==> src/rtl/relu_backward.sv <==
// ReLU backward gate: records a sign mask per forward activation, then zeroes gradients whose activation was negative.
// One-cycle registered gradient latency; fwd/grad ready derive from registered state (grad also from out_ready).
module relu_backward #(
  parameter int c     = 10,
  parameter int DEPTH = 16
) (
  input  logic                       clk,
  input  logic                       rst_n,
  input  logic                       fwd_valid,
  input  logic [c-1:0]               fwd_in,
  output logic                       fwd_ready,
  input  logic                       grad_valid,
  input  logic [c-1:0]               grad_in,
  output logic                       grad_ready,
  output logic                       out_valid,
  output logic [c-1:0]               grad_out,
  input  logic                       out_ready,
  output logic [$clog2(DEPTH+1)-1:0] count
);

  localparam int AW = (DEPTH > 1) ? $clog2(DEPTH) : 1;
  localparam int CW = $clog2(DEPTH + 1);
  localparam logic [CW-1:0] FULL_CNT = CW'(DEPTH);

  typedef enum logic {
    IDLE = 1'b0,
    HOLD = 1'b1
  } state_t;

  state_t          state_q;
  state_t          state_d;
  logic            load;
  logic [DEPTH-1:0] mask_mem;
  logic [AW-1:0]   wr_ptr;
  logic [AW-1:0]   rd_ptr;
  logic            full;
  logic            empty;
  logic            push;
  logic            pop;

  assign full  = (count == FULL_CNT);
  assign empty = (count == '0);

  // Ready terms never look at the incoming valids, so a push into an empty buffer cannot be popped in the same cycle.
  assign fwd_ready  = rst_n && !full;
  assign grad_ready = rst_n && !empty && (!out_valid || out_ready);

  assign push = fwd_valid && fwd_ready;
  assign pop  = grad_valid && grad_ready;

  always_ff @(posedge clk) begin
    if (!rst_n) begin
      state_q <= IDLE;
    end else begin
      state_q <= state_d;
    end
  end

  always_comb begin
    state_d   = state_q;
    load      = 1'b0;
    out_valid = 1'b0;
    unique case (state_q)
      IDLE: begin
        if (pop) begin
          state_d = HOLD;
          load    = 1'b1;
        end
      end
      HOLD: begin
        out_valid = 1'b1;
        if (out_ready) begin
          if (pop) begin
            load = 1'b1;
          end else begin
            state_d = IDLE;
          end
        end
      end
      default: begin
        state_d = IDLE;
      end
    endcase
  end

  // Mask bit is the inverted sign: zero counts as non-negative.
  always_ff @(posedge clk) begin
    if (!rst_n) begin
      mask_mem <= '0;
      wr_ptr   <= '0;
    end else if (push) begin
      mask_mem[wr_ptr] <= ~fwd_in[c-1];
      wr_ptr           <= wr_ptr + 1'b1;
    end
  end

  always_ff @(posedge clk) begin
    if (!rst_n) begin
      rd_ptr <= '0;
    end else if (pop) begin
      rd_ptr <= rd_ptr + 1'b1;
    end
  end

  always_ff @(posedge clk) begin
    if (!rst_n) begin
      count <= '0;
    end else begin
      unique case ({push, pop})
        2'b10:   count <= count + 1'b1;
        2'b01:   count <= count - 1'b1;
        default: count <= count;
      endcase
    end
  end

  always_ff @(posedge clk) begin
    if (!rst_n) begin
      grad_out <= '0;
    end else if (load) begin
      grad_out <= mask_mem[rd_ptr] ? grad_in : '0;
    end
  end

endmodule

==> config.mk <==
export PLATFORM = asap7
export DESIGN_NAME = relu_backward
export DESIGN_NICKNAME = d
export VERILOG_FILES = /design/src/rtl/relu_backward.sv
export SDC_FILE = /design/constraint.sdc
export NUM_CORES = 1
export LEC_CHECK = 0
export CAP_MARGIN = 20
export CORE_UTILIZATION = 26
export CORNER = WC
export CTS_CLUSTER_SIZE = 28
export DETAILED_ROUTE_END_ITERATION = 10
export DONT_BUFFER_PORTS = 1
export PLACE_DENSITY = 0.4
export SYNTH_ARGS = -nofsm -noshare
export SYNTH_HDL_FRONTEND = slang
export SYNTH_SLANG_ARGS = --single-unit
==> constraint.sdc <==
# times in ps, capacitances in fF
create_clock -name clk -period 490 [get_ports clk]
set_input_delay 49 -clock clk [delete_from_list [all_inputs] [get_ports clk]]
set_output_delay 49 -clock clk [all_outputs]
set_load 1 [all_outputs]
==> asap7_excerpts/config.mk <==
# Excerpt of asap7/config.mk
# A value set with ?= is a default, which the design's own settings replace.
export DONT_USE_CELLS          = *x1p*_ASAP7* *xp*_ASAP7*
export DONT_USE_CELLS          += SDF* ICG*
export MIN_ROUTING_LAYER       ?= M2
export MIN_CLK_ROUTING_LAYER   ?= M4
export MAX_ROUTING_LAYER       ?= M7
==> asap7_excerpts/tech.lef <==
# Excerpt of asap7/lef/asap7_tech_1x_201209.lef
LAYER M2
  TYPE ROUTING ;
  DIRECTION HORIZONTAL ;
  WIDTH 0.018 ;
  PITCH 0.045 0.036 ;
END M2
LAYER M3
  TYPE ROUTING ;
  DIRECTION VERTICAL ;
  PITCH 0.036 ;
  WIDTH 0.018 ;
END M3
LAYER M4
  TYPE ROUTING ;
  DIRECTION HORIZONTAL ;
  PITCH 0.048 ;
  WIDTH 0.024 ;
END M4
LAYER M5
  TYPE ROUTING ;
  DIRECTION VERTICAL ;
  PITCH 0.048 ;
  WIDTH 0.024 ;
END M5
LAYER M6
  TYPE ROUTING ;
  DIRECTION HORIZONTAL ;
  PITCH 0.064 ;
  WIDTH 0.032 ;
END M6
LAYER M7
  TYPE ROUTING ;
  DIRECTION VERTICAL ;
  PITCH 0.064 ;
  WIDTH 0.032 ;
  TYPE ROUTING ;
  DIRECTION VERTICAL ;
END M7
# Excerpt of asap7/lef/asap7sc7p5t_28_R_1x_220121a.lef
SITE asap7sc7p5t
  CLASS CORE ;
  SIZE 0.054 BY 0.270 ;
END asap7sc7p5t
==> asap7_excerpts/setRC.tcl <==
# Excerpt of asap7/setRC.tcl
# Resistance in kohm and capacitance in fF, per um of wire. Final timing uses extracted values instead.
set_layer_rc -layer M2 -resistance 4.62311E-02 -capacitance 1.84542E-01
set_layer_rc -layer M3 -resistance 3.63251E-02 -capacitance 1.53955E-01
set_layer_rc -layer M4 -resistance 2.03083E-02 -capacitance 1.89434E-01
set_layer_rc -layer M5 -resistance 1.93005E-02 -capacitance 1.71593E-01
set_layer_rc -layer M6 -resistance 1.18619E-02 -capacitance 1.76146E-01
set_layer_rc -layer M7 -resistance 1.25311E-02 -capacitance 1.47030E-01
set_wire_rc -signal -resistance 3.23151E-02 -capacitance 1.73323E-01
set_wire_rc -clock -resistance 5.13971E-02 -capacitance 1.44549E-01
==> asap7_excerpts/cells.lib <==
/* An excerpt, not the whole library; the values are those that the flow read. It holds, for a
   selection of cell families, the type with the most total area after synthesis of the first run.
   Some cells of the worst setup path after layout of the first run are included. Some of that
   path's arcs have their delay table, with only the index points near the path's slews and loads.
   Further tables are examples, with their first few index points only. All files have the units and
   conditions of the first. Other cells, attributes and tables are omitted. */
/* asap7/lib/NLDM/asap7sc7p5t_AO_RVT_SS_nldm_211120.lib.gz */
library (asap7sc7p5t_AO_RVT_SS_nldm_211120) {
  delay_model : table_lookup;
  capacitive_load_unit (1,ff);
  leakage_power_unit : "1pW";
  time_unit : "1ps";
  voltage_unit : "1V";
  nom_temperature : 100;
  nom_voltage : 0.63;
  operating_conditions (PVT_0P63V_100C) {
    process : 1;
    temperature : 100;
    voltage : 0.63;
  }
  lu_table_template (delay_template_7x7_x1) {
    variable_1 : input_net_transition;
    variable_2 : total_output_net_capacitance;
  }
  cell (AO21x1_ASAP7_75t_R) {
    area : 0.08748;
    pin (Y) {
      direction : output;
      function : "(A1 * A2) + (B)";
      max_capacitance : 46.08;
      timing () {
        related_pin : "A1";
        timing_sense : positive_unate;
        timing_type : combinational;
        cell_rise (delay_template_7x7_x1) {
          index_1 ("20, 40, 80");
          index_2 ("0.72, 1.44");
          values ( \
            "28.2136, 33.4025", \
            "32.5675, 37.8214", \
            "39.0299, 44.3527" \
          );
        }
      }
    }
    pin (A1) {
      direction : input;
      capacitance : 0.514506;
    }
    pin (A2) {
      direction : input;
      capacitance : 0.528252;
    }
    pin (B) {
      direction : input;
      capacitance : 0.529141;
    }
  }
}
/* asap7/lib/NLDM/asap7sc7p5t_INVBUF_RVT_SS_nldm_220122.lib.gz */
library (asap7sc7p5t_INVBUF_RVT_SS_nldm_211120) {
  lu_table_template (delay_template_7x7_x1) {
    variable_1 : input_net_transition;
    variable_2 : total_output_net_capacitance;
  }
  cell (BUFx2_ASAP7_75t_R) {
    area : 0.0729;
    leakage_power () {
      value : 1885.9;
    }
    pin (Y) {
      direction : output;
      function : "A";
      max_capacitance : 92.16;
    }
    pin (A) {
      direction : input;
      capacitance : 0.5065;
    }
  }
  cell (INVx1_ASAP7_75t_R) {
    area : 0.04374;
    pin (Y) {
      direction : output;
      function : "!A";
      max_capacitance : 46.08;
      timing () {
        related_pin : "A";
        timing_sense : negative_unate;
        timing_type : combinational;
        cell_fall (delay_template_7x7_x1) {
          index_1 ("40, 80");
          index_2 ("0.72, 1.44, 2.88, 5.76");
          values ( \
            "17.9629, 23.5335, 31.9242, 45.8725", \
            "24.2246, 32.2549, 44.0278, 61.344" \
          );
        }
      }
    }
    pin (A) {
      direction : input;
      capacitance : 0.578766;
    }
  }
}
/* asap7/lib/NLDM/asap7sc7p5t_OA_RVT_SS_nldm_211120.lib.gz */
library (asap7sc7p5t_OA_RVT_SS_nldm_211120) {
  power_lut_template (power_template_7x7_x1) {
    variable_1 : input_transition_time;
    variable_2 : total_output_net_capacitance;
  }
  cell (OAI21x1_ASAP7_75t_R) {
    area : 0.11664;
    leakage_power () {
      value : 1909.21;
    }
    pin (Y) {
      direction : output;
      function : "(!A1 * !A2) + (!B)";
      max_capacitance : 46.08;
      internal_power () {
        related_pin : "B";
        when : "(!A1 * A2)";
        rise_power (power_template_7x7_x1) {
          index_1 ("5, 10, 20");
          index_2 ("0.72, 1.44, 2.88");
          values ( \
            "0.260313, 0.26357, 0.266428", \
            "0.255686, 0.258936, 0.263544", \
            "0.249446, 0.253824, 0.256895" \
          );
        }
      }
    }
    pin (A1) {
      direction : input;
      capacitance : 1.02824;
    }
    pin (A2) {
      direction : input;
      capacitance : 0.874367;
    }
    pin (B) {
      direction : input;
      capacitance : 1.16756;
    }
  }
}
/* asap7/lib/NLDM/asap7sc7p5t_SEQ_RVT_SS_nldm_220123.lib */
library (asap7sc7p5t_SEQ_RVT_SS_nldm_220123) {
  lu_table_template (delay_template_7x7) {
    variable_1 : input_net_transition;
    variable_2 : total_output_net_capacitance;
  }
  power_lut_template (passive_power_template_7x1) {
    variable_1 : input_transition_time;
  }
  cell (DFFHQNx1_ASAP7_75t_R) {
    area : 0.2916;
    leakage_power () {
      value : 3148.24;
    }
    pin (QN) {
      direction : output;
      function : "IQN";
      max_capacitance : 46.08;
      timing () {
        related_pin : "CLK";
        timing_sense : non_unate;
        timing_type : rising_edge;
        cell_rise (delay_template_7x7) {
          index_1 ("20, 40");
          index_2 ("1.44, 2.88");
          values ( \
            "82.0118, 94.5251", \
            "88.81, 101.323" \
          );
        }
      }
    }
    pin (CLK) {
      direction : input;
      capacitance : 0.446638;
      internal_power () {
        when : "(!D * !QN)";
        fall_power (passive_power_template_7x1) {
          index_1 ("5, 10, 20");
          values ( \
            "0.451302, 0.449199, 0.445102" \
          );
        }
      }
    }
    pin (D) {
      direction : input;
      capacitance : 0.524726;
    }
    ff (IQN,IQNN) {
      clocked_on : "CLK";
      next_state : "!D";
    }
  }
}
/* asap7/lib/NLDM/asap7sc7p5t_SIMPLE_RVT_SS_nldm_211120.lib.gz */
library (asap7sc7p5t_SIMPLE_RVT_SS_nldm_211120) {
  lu_table_template (delay_template_7x7_x1) {
    variable_1 : input_net_transition;
    variable_2 : total_output_net_capacitance;
  }
  cell (AND2x4_ASAP7_75t_R) {
    area : 0.1458;
    pin (Y) {
      direction : output;
      function : "(A * B)";
      max_capacitance : 184.32;
      timing () {
        related_pin : "B";
        timing_sense : positive_unate;
        timing_type : combinational;
        cell_fall (delay_template_7x7_x1) {
          index_1 ("20, 40");
          index_2 ("2.88, 5.76");
          values ( \
            "32.4194, 37.0414", \
            "39.4953, 43.9945" \
          );
        }
      }
    }
    pin (A) {
      direction : input;
      capacitance : 0.952813;
    }
    pin (B) {
      direction : input;
      capacitance : 0.914873;
    }
  }
  cell (NAND2x1_ASAP7_75t_R) {
    area : 0.08748;
    leakage_power () {
      value : 1019.9;
    }
    pin (Y) {
      direction : output;
      function : "(!A) + (!B)";
      max_capacitance : 46.08;
    }
    pin (A) {
      direction : input;
      capacitance : 0.924899;
    }
    pin (B) {
      direction : input;
      capacitance : 0.924444;
    }
  }
  cell (NOR3x2_ASAP7_75t_R) {
    area : 0.2916;
    pin (Y) {
      direction : output;
      function : "(!A * !B * !C)";
      max_capacitance : 92.16;
      timing () {
        related_pin : "A";
        timing_sense : negative_unate;
        timing_type : combinational;
        cell_fall (delay_template_7x7_x1) {
          index_1 ("10, 20, 40");
          index_2 ("1.44, 2.88");
          values ( \
            "13.9111, 17.6525", \
            "17.4619, 21.2991", \
            "23.0361, 28.0922" \
          );
        }
      }
    }
    pin (A) {
      direction : input;
      capacitance : 2.50344;
    }
    pin (B) {
      direction : input;
      capacitance : 2.43679;
    }
    pin (C) {
      direction : input;
      capacitance : 2.24021;
    }
  }
  cell (OR3x1_ASAP7_75t_R) {
    area : 0.08748;
    leakage_power () {
      value : 1201.74;
    }
    pin (Y) {
      direction : output;
      function : "(A) + (B) + (C)";
      max_capacitance : 46.08;
      timing () {
        related_pin : "B";
        timing_sense : positive_unate;
        timing_type : combinational;
        cell_fall (delay_template_7x7_x1) {
          index_1 ("10, 20, 40");
          index_2 ("0.72, 1.44, 2.88");
          values ( \
            "43.5176, 49.032, 58.0555", \
            "45.6194, 51.1394, 60.1678", \
            "49.9718, 55.5064, 64.4964" \
          );
        }
      }
    }
    pin (A) {
      direction : input;
      capacitance : 0.549179;
    }
    pin (B) {
      direction : input;
      capacitance : 0.510903;
    }
    pin (C) {
      direction : input;
      capacitance : 0.511424;
    }
  }
}
# Use of the excerpt's cells after synthesis of the first run
[synth_cells_by_type]
columns = ["cell_type", "count", "area_um2"]
rows = [
  ["DFFHQNx1", 40, 11.664],
  ["OAI21x1", 17, 1.983],
  ["OR3x1", 21, 1.837],
  ["BUFx2", 23, 1.677],
  ["NAND2x1", 19, 1.662],
  ["INVx1", 37, 1.618],
  ["AO21x1", 4, 0.350],
  ["other types (22)", 80, 8.981],
  ["all cells", 241, 29.772],
]

# Cell delays on the worst setup path of the routed design of the first run
# Loads are pin plus wire capacitance. Wire resistance can move a delay away from a plain table lookup.
[layout_launch]
path_type = "register -> register"
launch_clock_arrival_ps = 81.0
[layout_arcs]
columns = ["cell_type", "arc", "edges", "input_wire_delay_ps", "input_slew_ps", "load_cap_fF", "cell_delay_ps", "t_out_ps"]
rows = [
  ["DFFHQNx1", "CLK -> QN", "rise -> rise", 0.0, 36.8, 2.36, 95.5, 176.5],
  ["AND5x2", "E -> Y", "rise -> rise", 0.3, 52.3, 3.31, 74.2, 251.1],
  ["NOR3x2", "A -> Y", "rise -> fall", 0.3, 38.4, 1.53, 22.9, 274.2],
  ["AND2x4", "B -> Y", "fall -> fall", 0.1, 34.4, 2.38, 36.7, 311.0],
  ["FAx1", "CI -> CON", "fall -> rise", 0.3, 13.8, 1.15, 36.0, 347.2],
  ["INVx1", "A -> Y", "rise -> fall", 0.1, 68.0, 2.48, 37.3, 384.6],
  ["FAx1", "B -> CON", "fall -> rise", 0.2, 41.3, 1.18, 47.8, 432.6],
  ["INVx1", "A -> Y", "rise -> fall", 0.1, 67.1, 0.57, 20.6, 453.3],
  ["OR3x1", "B -> Y", "fall -> fall", 0.0, 21.2, 1.53, 51.9, 505.2],
  ["NAND2x1", "B -> Y", "fall -> rise", 0.1, 28.7, 0.64, 19.4, 524.7],
  ["AO21x1", "A1 -> Y", "rise -> rise", 0.1, 23.1, 0.57, 27.8, 552.5],
]
[layout_capture]
arrival_ps = 552.6
required_time_ps = 556.8
path_slack_ps = 4.2

==> flow_metrics.env, run 1 <==
export IMPL_ctsHtreeMaxLevel=2
export IMPL_grt_max_degree=38
export IMPL_hold_viol=0
export IMPL_tightest_slew_ps=197
export IMPL_crit_arrival_ps=553
export IMPL_synth_common_cells="40 x DFFHQNx1, 37 x INVx1, 23 x BUFx2"
export IMPL_drv_slew=0
export IMPL_grt_overflow=0
export IMPL_final_seq_area_um2=11.7
export IMPL_avgViaCountPerCell=6.25
export IMPL_drc=0
export IMPL_drt_pass1_iterations=3
export IMPL_rsz0062_at_grt="true"
export IMPL_io_buffer_count=0
export IMPL_multi_input_area_um2=14.9
export IMPL_startpoint_type="flop"
export IMPL_crit_path_end_kind="flop"
export IMPL_leakage_nw=424
export IMPL_synth_area_top_cells="DFFHQNx1 39%, OAI21x1 6.7%, OR3x1 6.2%"
export IMPL_clockBufferDepth=2
export IMPL_antenna_cells=0
export IMPL_rows=39
export IMPL_drive_gt1_share_pct=30.7
export IMPL_timing_final_crit_share_pct=99.1
export IMPL_place_congestion=0.527
export IMPL_ys_seq_area_share_pct=39.2
export IMPL_cp_max_fo=3
export IMPL_yosysWarnings=1
export IMPL_routed_wl_um=621
export IMPL_core_area_um2=112
export IMPL_synth_most_common_cell="DFFHQNx1"
export IMPL_finalSetupViolations=0
export IMPL_max_slew_margin_rel_pct=38.4
export IMPL_die_h_um=12.7
export IMPL_peakVddDrop_v=0.00243
export IMPL_syn_area_per_cell_um2=0.124
export IMPL_status="finished, final reports clean"
export IMPL_yosys_register_bits=40
export IMPL_grt_pass1_vias=2015
export IMPL_vias=2120
export IMPL_synth_nets=268
export IMPL_initial_core_util_pct=26.6
export IMPL_cts_root_buf="BUFx4"
export IMPL_wire_per_inst_um=1.83
export IMPL_yosys_area_top_type="DFFHQNx1"
export IMPL_final_antenna_net_count=0
export IMPL_fillers=556
export IMPL_post_route_util_pct=30.5
export IMPL_synthArstFlopShare_pct=0
export IMPL_path_class="reg2reg"
export IMPL_power_total_w=0.000245
export IMPL_dp_hpwl_um=415
export IMPL_hp_class="in2reg"
export IMPL_clock_skew_ps=4.60
export IMPL_die_w_um=12.7
export IMPL_die_area_um2=161
export IMPL_synth_ff_type="DFFHQNx1"
export IMPL_pin_count=43
export IMPL_min_period_ps=486
export IMPL_synthCells=241
export IMPL_numClockSinks=40
export IMPL_power_density_mw_per_mm2=7150
export IMPL_first_iter_violations=23
export IMPL_max_cap_violations=0
export IMPL_clk_latency_ps=81
export IMPL_totalNegativeSetupSlack_ps=0
export IMPL_grt_pass1_wl_um=974
export IMPL_crit_required_ps=557
export IMPL_max_freq_ghz=2.06
export IMPL_cts_tree="done"
export IMPL_syn_to_final_growth_pct=14.9
export IMPL_synth_cell_types=29
export IMPL_layout_nets=287
export IMPL_synth_top_area_share_pct=39.2
export IMPL_clk_pin_slew_worst_paths_ps=37
export IMPL_syn_area_um2=29.8
export IMPL_cts_made_buffers=5
export IMPL_grt_usage_pct=4.72
[power breakdown]
part / leakage [nW] / switching [W] / internal [W]
sequential: 103 / 0.00000586 / 0.0000919
combinational: 303 / 0.0000463 / 0.0000439
clock: 18.6 / 0.0000256 / 0.0000307
[metrics by stage]
stage	instances	worst slack, ps	instance area, um^2	hold WS, ps
final	339	4.24	34.2	3.02
after global routing	339	-20.6	34.2	3.61
after CTS	338	1.24	34.1	2.96
after detailed placement	308	2.91	31.5	57.9
after global placement	308	2.81	31.5	57.8
after floorplan	241	-9.98	30.1	75.1
[sequential cells by signal, summed over array words and instances, names as in the netlist]
signal,flops
count,5
state_q,1
grad_out,10
mask_mem,16
wr_ptr,4
rd_ptr,4
[final timing paths]
kind                              from                   endpoint  slack, ps  cells after the start
min                              rst_n      count[4]$_SDFFE_PN0P_          3                      3
min reg2reg  mask_mem[13]$_SDFFE_PN0P_  mask_mem[13]$_SDFFE_PN0P_         99                      2
max              count[3]$_SDFFE_PN0P_      count[3]$_SDFFE_PN0P_          4                     10
max reg2reg      count[3]$_SDFFE_PN0P_      count[3]$_SDFFE_PN0P_          4                     10
[layout make-up]
cell class | count | area share, %
timing repair buffer | 37 | 7.93
clock buffer | 8 | 3.03
inverter | 38 | 4.90
sequential | 40 | 34.1
tap | 78 | 6.65
multi-input combinational | 138 | 43.4
[placed cells by master (no fill, tap or decap), types with 2 or more instances in the layout]
| cell type | synthesis | layout |
|---|---|---|
| XNOR2x2 | 5 | 5 |
| AO32x1 | 10 | 10 |
| BUFx4 | 0 | 5 |
| AND5x1 | 3 | 2 |
| NAND2x1 | 19 | 19 |
| AO21x1 | 4 | 4 |
| AND3x1 | 18 | 18 |
| BUFx10 | 0 | 2 |
| INVx1 | 37 | 37 |
| BUFx2 | 23 | 36 |
| AND2x2 | 5 | 4 |
| OAI21x1 | 17 | 17 |
| OA211x2 | 13 | 13 |
| OR2x2 | 3 | 3 |
| AND4x2 | 2 | 2 |
| DFFHQNx1 | 40 | 40 |
| OR3x1 | 21 | 21 |
| OR4x1 | 4 | 4 |
| NOR2x1 | 4 | 4 |
| FAx1 | 2 | 2 |
[critical path, cell delays in order, from the launching register on]
cell	delay, ps
DFFHQNx1	96
AND5x2	74
NOR3x2	23
AND2x4	37
FAx1	36
INVx1	37
FAx1	48
INVx1	21
OR3x1	52
NAND2x1	19
AO21x1	28
[per-layer routing]
metal	vias to the layer above	wire length, um	GRT usage [%]
M1	844	-	-
M4	23	41	1.81
M7	-	0	0
M3	81	292	9.10
M6	0	0	0
M5	0	22	1.61
M2	1172	265	10.6
[cell families after synthesis]
family | Yosys count | synth area share, %
XOR/XNOR | 5 | 2.69
buffers and inverters | 63 | 12.1
AND/OR/NAND/NOR | 82 | 25.2
AO/OA/AOI/OAI | 49 | 19.4
adder cells (fa/ha/maj) | 2 | 1.37
flip-flops | 40 | 39.2
[repair_timing]
action	4_1_cts	5_1_grt
setup endpoints to repair	0	1
resized for setup	0	0
hold buffers	22	0
setup buffers	0	1
hold endpoints to repair	37	0
Note: power is estimated with default switching activity, not from simulation.
==> inputs of run 2 (changes only) <==
--- a/config.mk
+++ b/config.mk
@@ -11,7 +11,7 @@
 export CTS_CLUSTER_SIZE = 28
 export DETAILED_ROUTE_END_ITERATION = 10
 export DONT_BUFFER_PORTS = 1
-export PLACE_DENSITY = 0.4
+export PLACE_DENSITY = 0.39
 export SYNTH_ARGS = -nofsm -noshare
 export SYNTH_HDL_FRONTEND = slang
 export SYNTH_SLANG_ARGS = --single-unit
==> constraint.sdc (replaced) <==
# times in ps, capacitances in fF
create_clock -name clk -period 630 [get_ports clk]
set_input_delay 63 -clock clk [delete_from_list [all_inputs] [get_ports clk]]
set_output_delay 63 -clock clk [all_outputs]
set_load 1 [all_outputs]
==> flow_metrics.env, run 2 (same netlist as run 1, synthesis figures left out) <==
export IMPL_clk_latency_ps=82
export IMPL_die_area_um2=161
export IMPL_setup_ws_ps=92.8
export IMPL_grt_usage_pct=4.42
export IMPL_ctsHtreeMaxLevel=2
export IMPL_wire_per_inst_um=1.80
export IMPL_io_buffer_count=0
export IMPL_syn_to_final_growth_pct=7.05
export IMPL_initial_core_util_pct=26.6
export IMPL_power_density_mw_per_mm2=5270
export IMPL_finalSetupViolations=0
export IMPL_clk_pin_slew_worst_paths_ps=34
export IMPL_place_congestion=0.529
export IMPL_cts_post_setup_buffers_inserted=0
export IMPL_pin_count=43
export IMPL_clockBufferDepth=2
export IMPL_drc=0
export IMPL_largest_reg_flops=16
export IMPL_max_cap_violations=0
export IMPL_max_slew_margin_rel_pct=26.0
export IMPL_avgViaCountPerCell=6.25
export IMPL_top_register="mask_mem"
export IMPL_crit_arrival_ps=599
export IMPL_max_freq_ghz=1.86
export IMPL_grt_max_degree=34
export IMPL_crit_path_end_kind="flop"
export IMPL_final_antenna_net_count=0
export IMPL_crit_required_ps=692
export IMPL_path_class="reg2reg"
export IMPL_min_period_ps=537
export IMPL_final_cell_mix="40 x DFFHQNx1, 37 x INVx1, 21 x OR3x1"
export IMPL_drt_pass1_iterations=2
export IMPL_numClockSinks=40
export IMPL_hold_viol=0
export IMPL_peakVddDrop_v=0.00156
export IMPL_cp_max_fo=4
export IMPL_placed_cell_area_um2=30.3
export IMPL_tightest_slew_ps=237
export IMPL_final_area_um2=31.9
export IMPL_grt_pass1_vias=1873
export IMPL_cts_made_buffers=5
export IMPL_timing_final_crit_share_pct=85.3
export IMPL_status="finished, final reports clean"
export IMPL_rsz0062_at_grt="false"
export IMPL_antenna_cells=0
export IMPL_hp_class="in2reg"
export IMPL_die_w_um=12.7
export IMPL_largestRegisters="mask_mem (16), grad_out (10), count (5)"
export IMPL_drive_gt1_share_pct=22.8
export IMPL_vias=1970
export IMPL_dp_hpwl_um=387
export IMPL_grt_overflow=0
export IMPL_leakage_nw=374
export IMPL_core_area_um2=112
export IMPL_cts_root_buf="BUFx4"
export IMPL_routed_wl_um=567
export IMPL_startpoint_type="flop"
export IMPL_mostFrequentLayoutCell="DFFHQNx1"
export IMPL_post_place_ws_ps=95.5
export IMPL_clock_skew_ps=4.93
export IMPL_grt_pass1_wl_um=902
export IMPL_totalNegativeSetupSlack_ps=0
export IMPL_cts_tree="done"
export IMPL_first_iter_violations=31
export IMPL_fillers=511
export IMPL_die_h_um=12.7
export IMPL_drv_slew=0
export IMPL_rows=39
export IMPL_layout_nets=264
==> run 2: layer usage <==
layer / vias up / routed length, um / global-route usage (%)
M7: - / 0 / 0
M6: 0 / 0 / 0
M5: 0 / 22 / 1.61
M4: 25 / 40 / 2.05
M3: 76 / 259 / 8.45
M2: 1071 / 244 / 9.59
M1: 798 / - / -
==> run 2: area by class of cell <==
type,count,area (um^2),share of cell area [%]
multi-input combinational,138,14.5,45.5
sequential,40,11.7,36.6
clock buffer,7,0.744,2.33
tap,78,2.27,7.14
timing repair buffer,14,1.02,3.20
inverter,38,1.68,5.26
==> run 2: worst paths after layout <==
| kind | from | end | slack, ps | cells after the start |
|---|---|---|---|---|
| setup / recovery | count[4]$_SDFFE_PN0P_ | count[3]$_SDFFE_PN0P_ | 93 | 10 |
| hold / removal | rst_n | count[3]$_SDFFE_PN0P_ | 6 | 2 |
| setup reg to reg | count[4]$_SDFFE_PN0P_ | count[3]$_SDFFE_PN0P_ | 93 | 10 |
| hold reg to reg | mask_mem[3]$_SDFFE_PN0P_ | mask_mem[3]$_SDFFE_PN0P_ | 98 | 2 |
==> run 2: report_power, final <==
group | switching [W] | internal, W | leakage (nW)
Combinational | 0.0000273 | 0.0000254 | 260
Sequential | 0.00000865 | 0.0000716 | 103
Clock | 0.0000190 | 0.0000157 | 12.0
Total | 0.0000550 | 0.000113 | 374
==> run 2: stage by stage <==
stage	utilization, %	total power (W)	instances	hold WS, ps
2_1_floorplan	-	0.000133	241	89.1
3_5_place_dp	27.0	0.000135	296	71.3
5_1_grt	28.5	0.000176	315	0.869
4_1_cts	28.5	0.000170	315	2.51
6_report	28.5	0.000168	315	6.21
3_3_place_gp	27.0	0.000135	296	71.5
==> run 2: what timing repair did <==
action                                 in CTS  in global routing
hold buffers                               12                  0
endpoints found under the hold margin      33                  0
resized for setup                           0                  0
==> run 2: critical path: stages, from the launching register on <==
cell,delay (ps)
DFFHQNx1,106
AND5x1,83
NOR3x1,33
AND2x2,47
FAx1,41
INVx1,34
FAx1,48
INVx1,22
OR3x1,51
NAND2x1,23
AO21x1,30
==> inputs of run 3 (changes only) <==
--- a/config.mk
+++ b/config.mk
@@ -8,6 +8,7 @@
 export CAP_MARGIN = 20
 export CORE_UTILIZATION = 26
 export CORNER = WC
+export CTS_BUF_LIST = BUFx4_ASAP7_75t_R BUFx8_ASAP7_75t_R BUFx16f_ASAP7_75t_R
 export CTS_CLUSTER_SIZE = 28
 export DETAILED_ROUTE_END_ITERATION = 10
 export DONT_BUFFER_PORTS = 1
==> flow_metrics.env, run 3 (same netlist as run 1, synthesis figures left out) <==
export IMPL_status="finished, final reports clean"
export IMPL_hp_class="in2reg"
export IMPL_min_from="rst_n"
export IMPL_dp_hpwl_um=387
export IMPL_top_register="mask_mem"
export IMPL_syn_to_final_growth_pct=7.44
export IMPL_clk_latency_ps=81
export IMPL_cts_post_setup_buffers_inserted=0
export IMPL_power_density_mw_per_mm2=5370
export IMPL_holdWs_ps=6.50
export IMPL_wire_per_inst_um=1.81
export IMPL_drv_slew=0
export IMPL_largest_reg_flops=16
export IMPL_post_place_ws_ps=95.5
export IMPL_multi_input_area_um2=14.5
export IMPL_min_period_ps=536
export IMPL_fillers=512
export IMPL_clk_pin_slew_worst_paths_ps=34
export IMPL_drive_gt1_share_pct=22.8
export IMPL_place_congestion=0.529
export IMPL_max_slew_margin_rel_pct=25.7
export IMPL_hold_viol=0
export IMPL_critPathLaunch="count[4]$_SDFFE_PN0P_"
export IMPL_max_freq_ghz=1.87
export IMPL_cts_made_buffers=5
export IMPL_max_cap_violations=0
export IMPL_core_area_um2=112
export IMPL_mostFrequentLayoutCell="DFFHQNx1"
export IMPL_final_seq_area_um2=11.7
export IMPL_routed_wl_um=569
export IMPL_r2r_start="count[4]$_SDFFE_PN0P_"
export IMPL_grt_pass1_vias=1871
export IMPL_final_cell_mix="40 x DFFHQNx1, 37 x INVx1, 21 x OR3x1"
export IMPL_cts_root_buf="BUFx4"
export IMPL_cp_max_fo=4
export IMPL_setup_ws_ps=94.2
export IMPL_rsz0062_at_grt="false"
export IMPL_grt_max_degree=34
export IMPL_tightest_slew_ps=238
export IMPL_largestRegisters="mask_mem (16), grad_out (10), count (5)"
export IMPL_ctsHtreeMaxLevel=2
export IMPL_io_buffer_count=0
export IMPL_peakVddDrop_v=0.00156
export IMPL_drt_pass1_iterations=2
export IMPL_startpoint_type="flop"
export IMPL_layout_nets=264
export IMPL_rows=39
export IMPL_timing_final_crit_share_pct=85.0
export IMPL_grt_pass1_wl_um=900
export IMPL_avgViaCountPerCell=6.23
export IMPL_final_antenna_net_count=0
export IMPL_clock_skew_ps=4.70
export IMPL_finalSetupViolations=0
export IMPL_totalNegativeSetupSlack_ps=0
export IMPL_antenna_cells=0
export IMPL_initial_core_util_pct=26.6
export IMPL_numClockSinks=40
export IMPL_grt_usage_pct=4.40
export IMPL_drc=0
export IMPL_crit_arrival_ps=597
export IMPL_die_h_um=12.7
export IMPL_cts_tree="done"
export IMPL_pin_count=43
export IMPL_vias=1964
export IMPL_die_w_um=12.7
export IMPL_grt_overflow=0
export IMPL_first_iter_violations=59
export IMPL_path_class="reg2reg"
export IMPL_clockBufferDepth=2
export IMPL_leakage_nw=377
export IMPL_crit_required_ps=691
export IMPL_die_area_um2=161
export IMPL_crit_path_end_kind="flop"
[run 3: cell types whose count changed in the layout (fill, tap and decap cells not counted)]
cell,previous run,this run
BUFx4f,2,0
BUFx8,0,2
[run 3: cell type report]
| class | count | share of cell area, % |
|---|---|---|
| multi-input cells | 138 | 45.3 |
| clock buffers | 7 | 2.69 |
| flip-flops and latches | 40 | 36.5 |
| well taps | 78 | 7.11 |
| inverters | 38 | 5.24 |
| repair buffers | 14 | 3.19 |
[run 3: timing repair]
| action | CTS | global route |
|---|---|---|
| hold buffers | 12 | 0 |
| hold endpoints to repair | 33 | 0 |
| gates resized for setup | 0 | 0 |
[run 3: report_power, final]
part,internal [W],total (W),leakage (nW),switching [W]
clock,0.0000196,0.0000384,14.9,0.0000188
sequential,0.0000716,0.0000803,103,0.00000865
combinational,0.0000254,0.0000531,260,0.0000274
[run 3: critical path: stages, from the launching register on]
cell      delay [ps]
DFFHQNx1         105
AND5x1            83
NOR3x1            33
AND2x2            47
FAx1              41
INVx1             34
FAx1              48
INVx1             22
OR3x1             50
NAND2x1           23
AO21x1            30
[run 3: final timing paths]
path | to | slack (ps) | cells past startpoint
setup / recovery | count[3]$_SDFFE_PN0P_ | 94 | 10
hold / removal | count[3]$_SDFFE_PN0P_ | 6 | 2
setup reg to reg | count[3]$_SDFFE_PN0P_ | 94 | 10
hold reg to reg | mask_mem[3]$_SDFFE_PN0P_ | 98 | 2
[run 3: stage by stage]
stage                     instances  area (um^2)  power, W  util, %
after floorplan                 241         29.8  0.000133        -
after global placement          296         30.3  0.000135     27.0
after detailed placement        296         30.3  0.000135     27.0
after CTS                       315         32.0  0.000174     28.6
after global routing            315         32.0  0.000179     28.6
final                           315         32.0  0.000172     28.6
[run 3: routing by layer]
layer / vias up / routed length [um] / track usage (%) / share of wire (%)
M7: - / 0 / 0 / 0
M6: 0 / 0 / 0 / 0
M5: 0 / 22 / 1.54 / 3.9
M4: 21 / 38 / 2.05 / 6.7
M3: 74 / 258 / 8.46 / 45
M2: 1071 / 249 / 9.54 / 44
M1: 798 / - / - / -
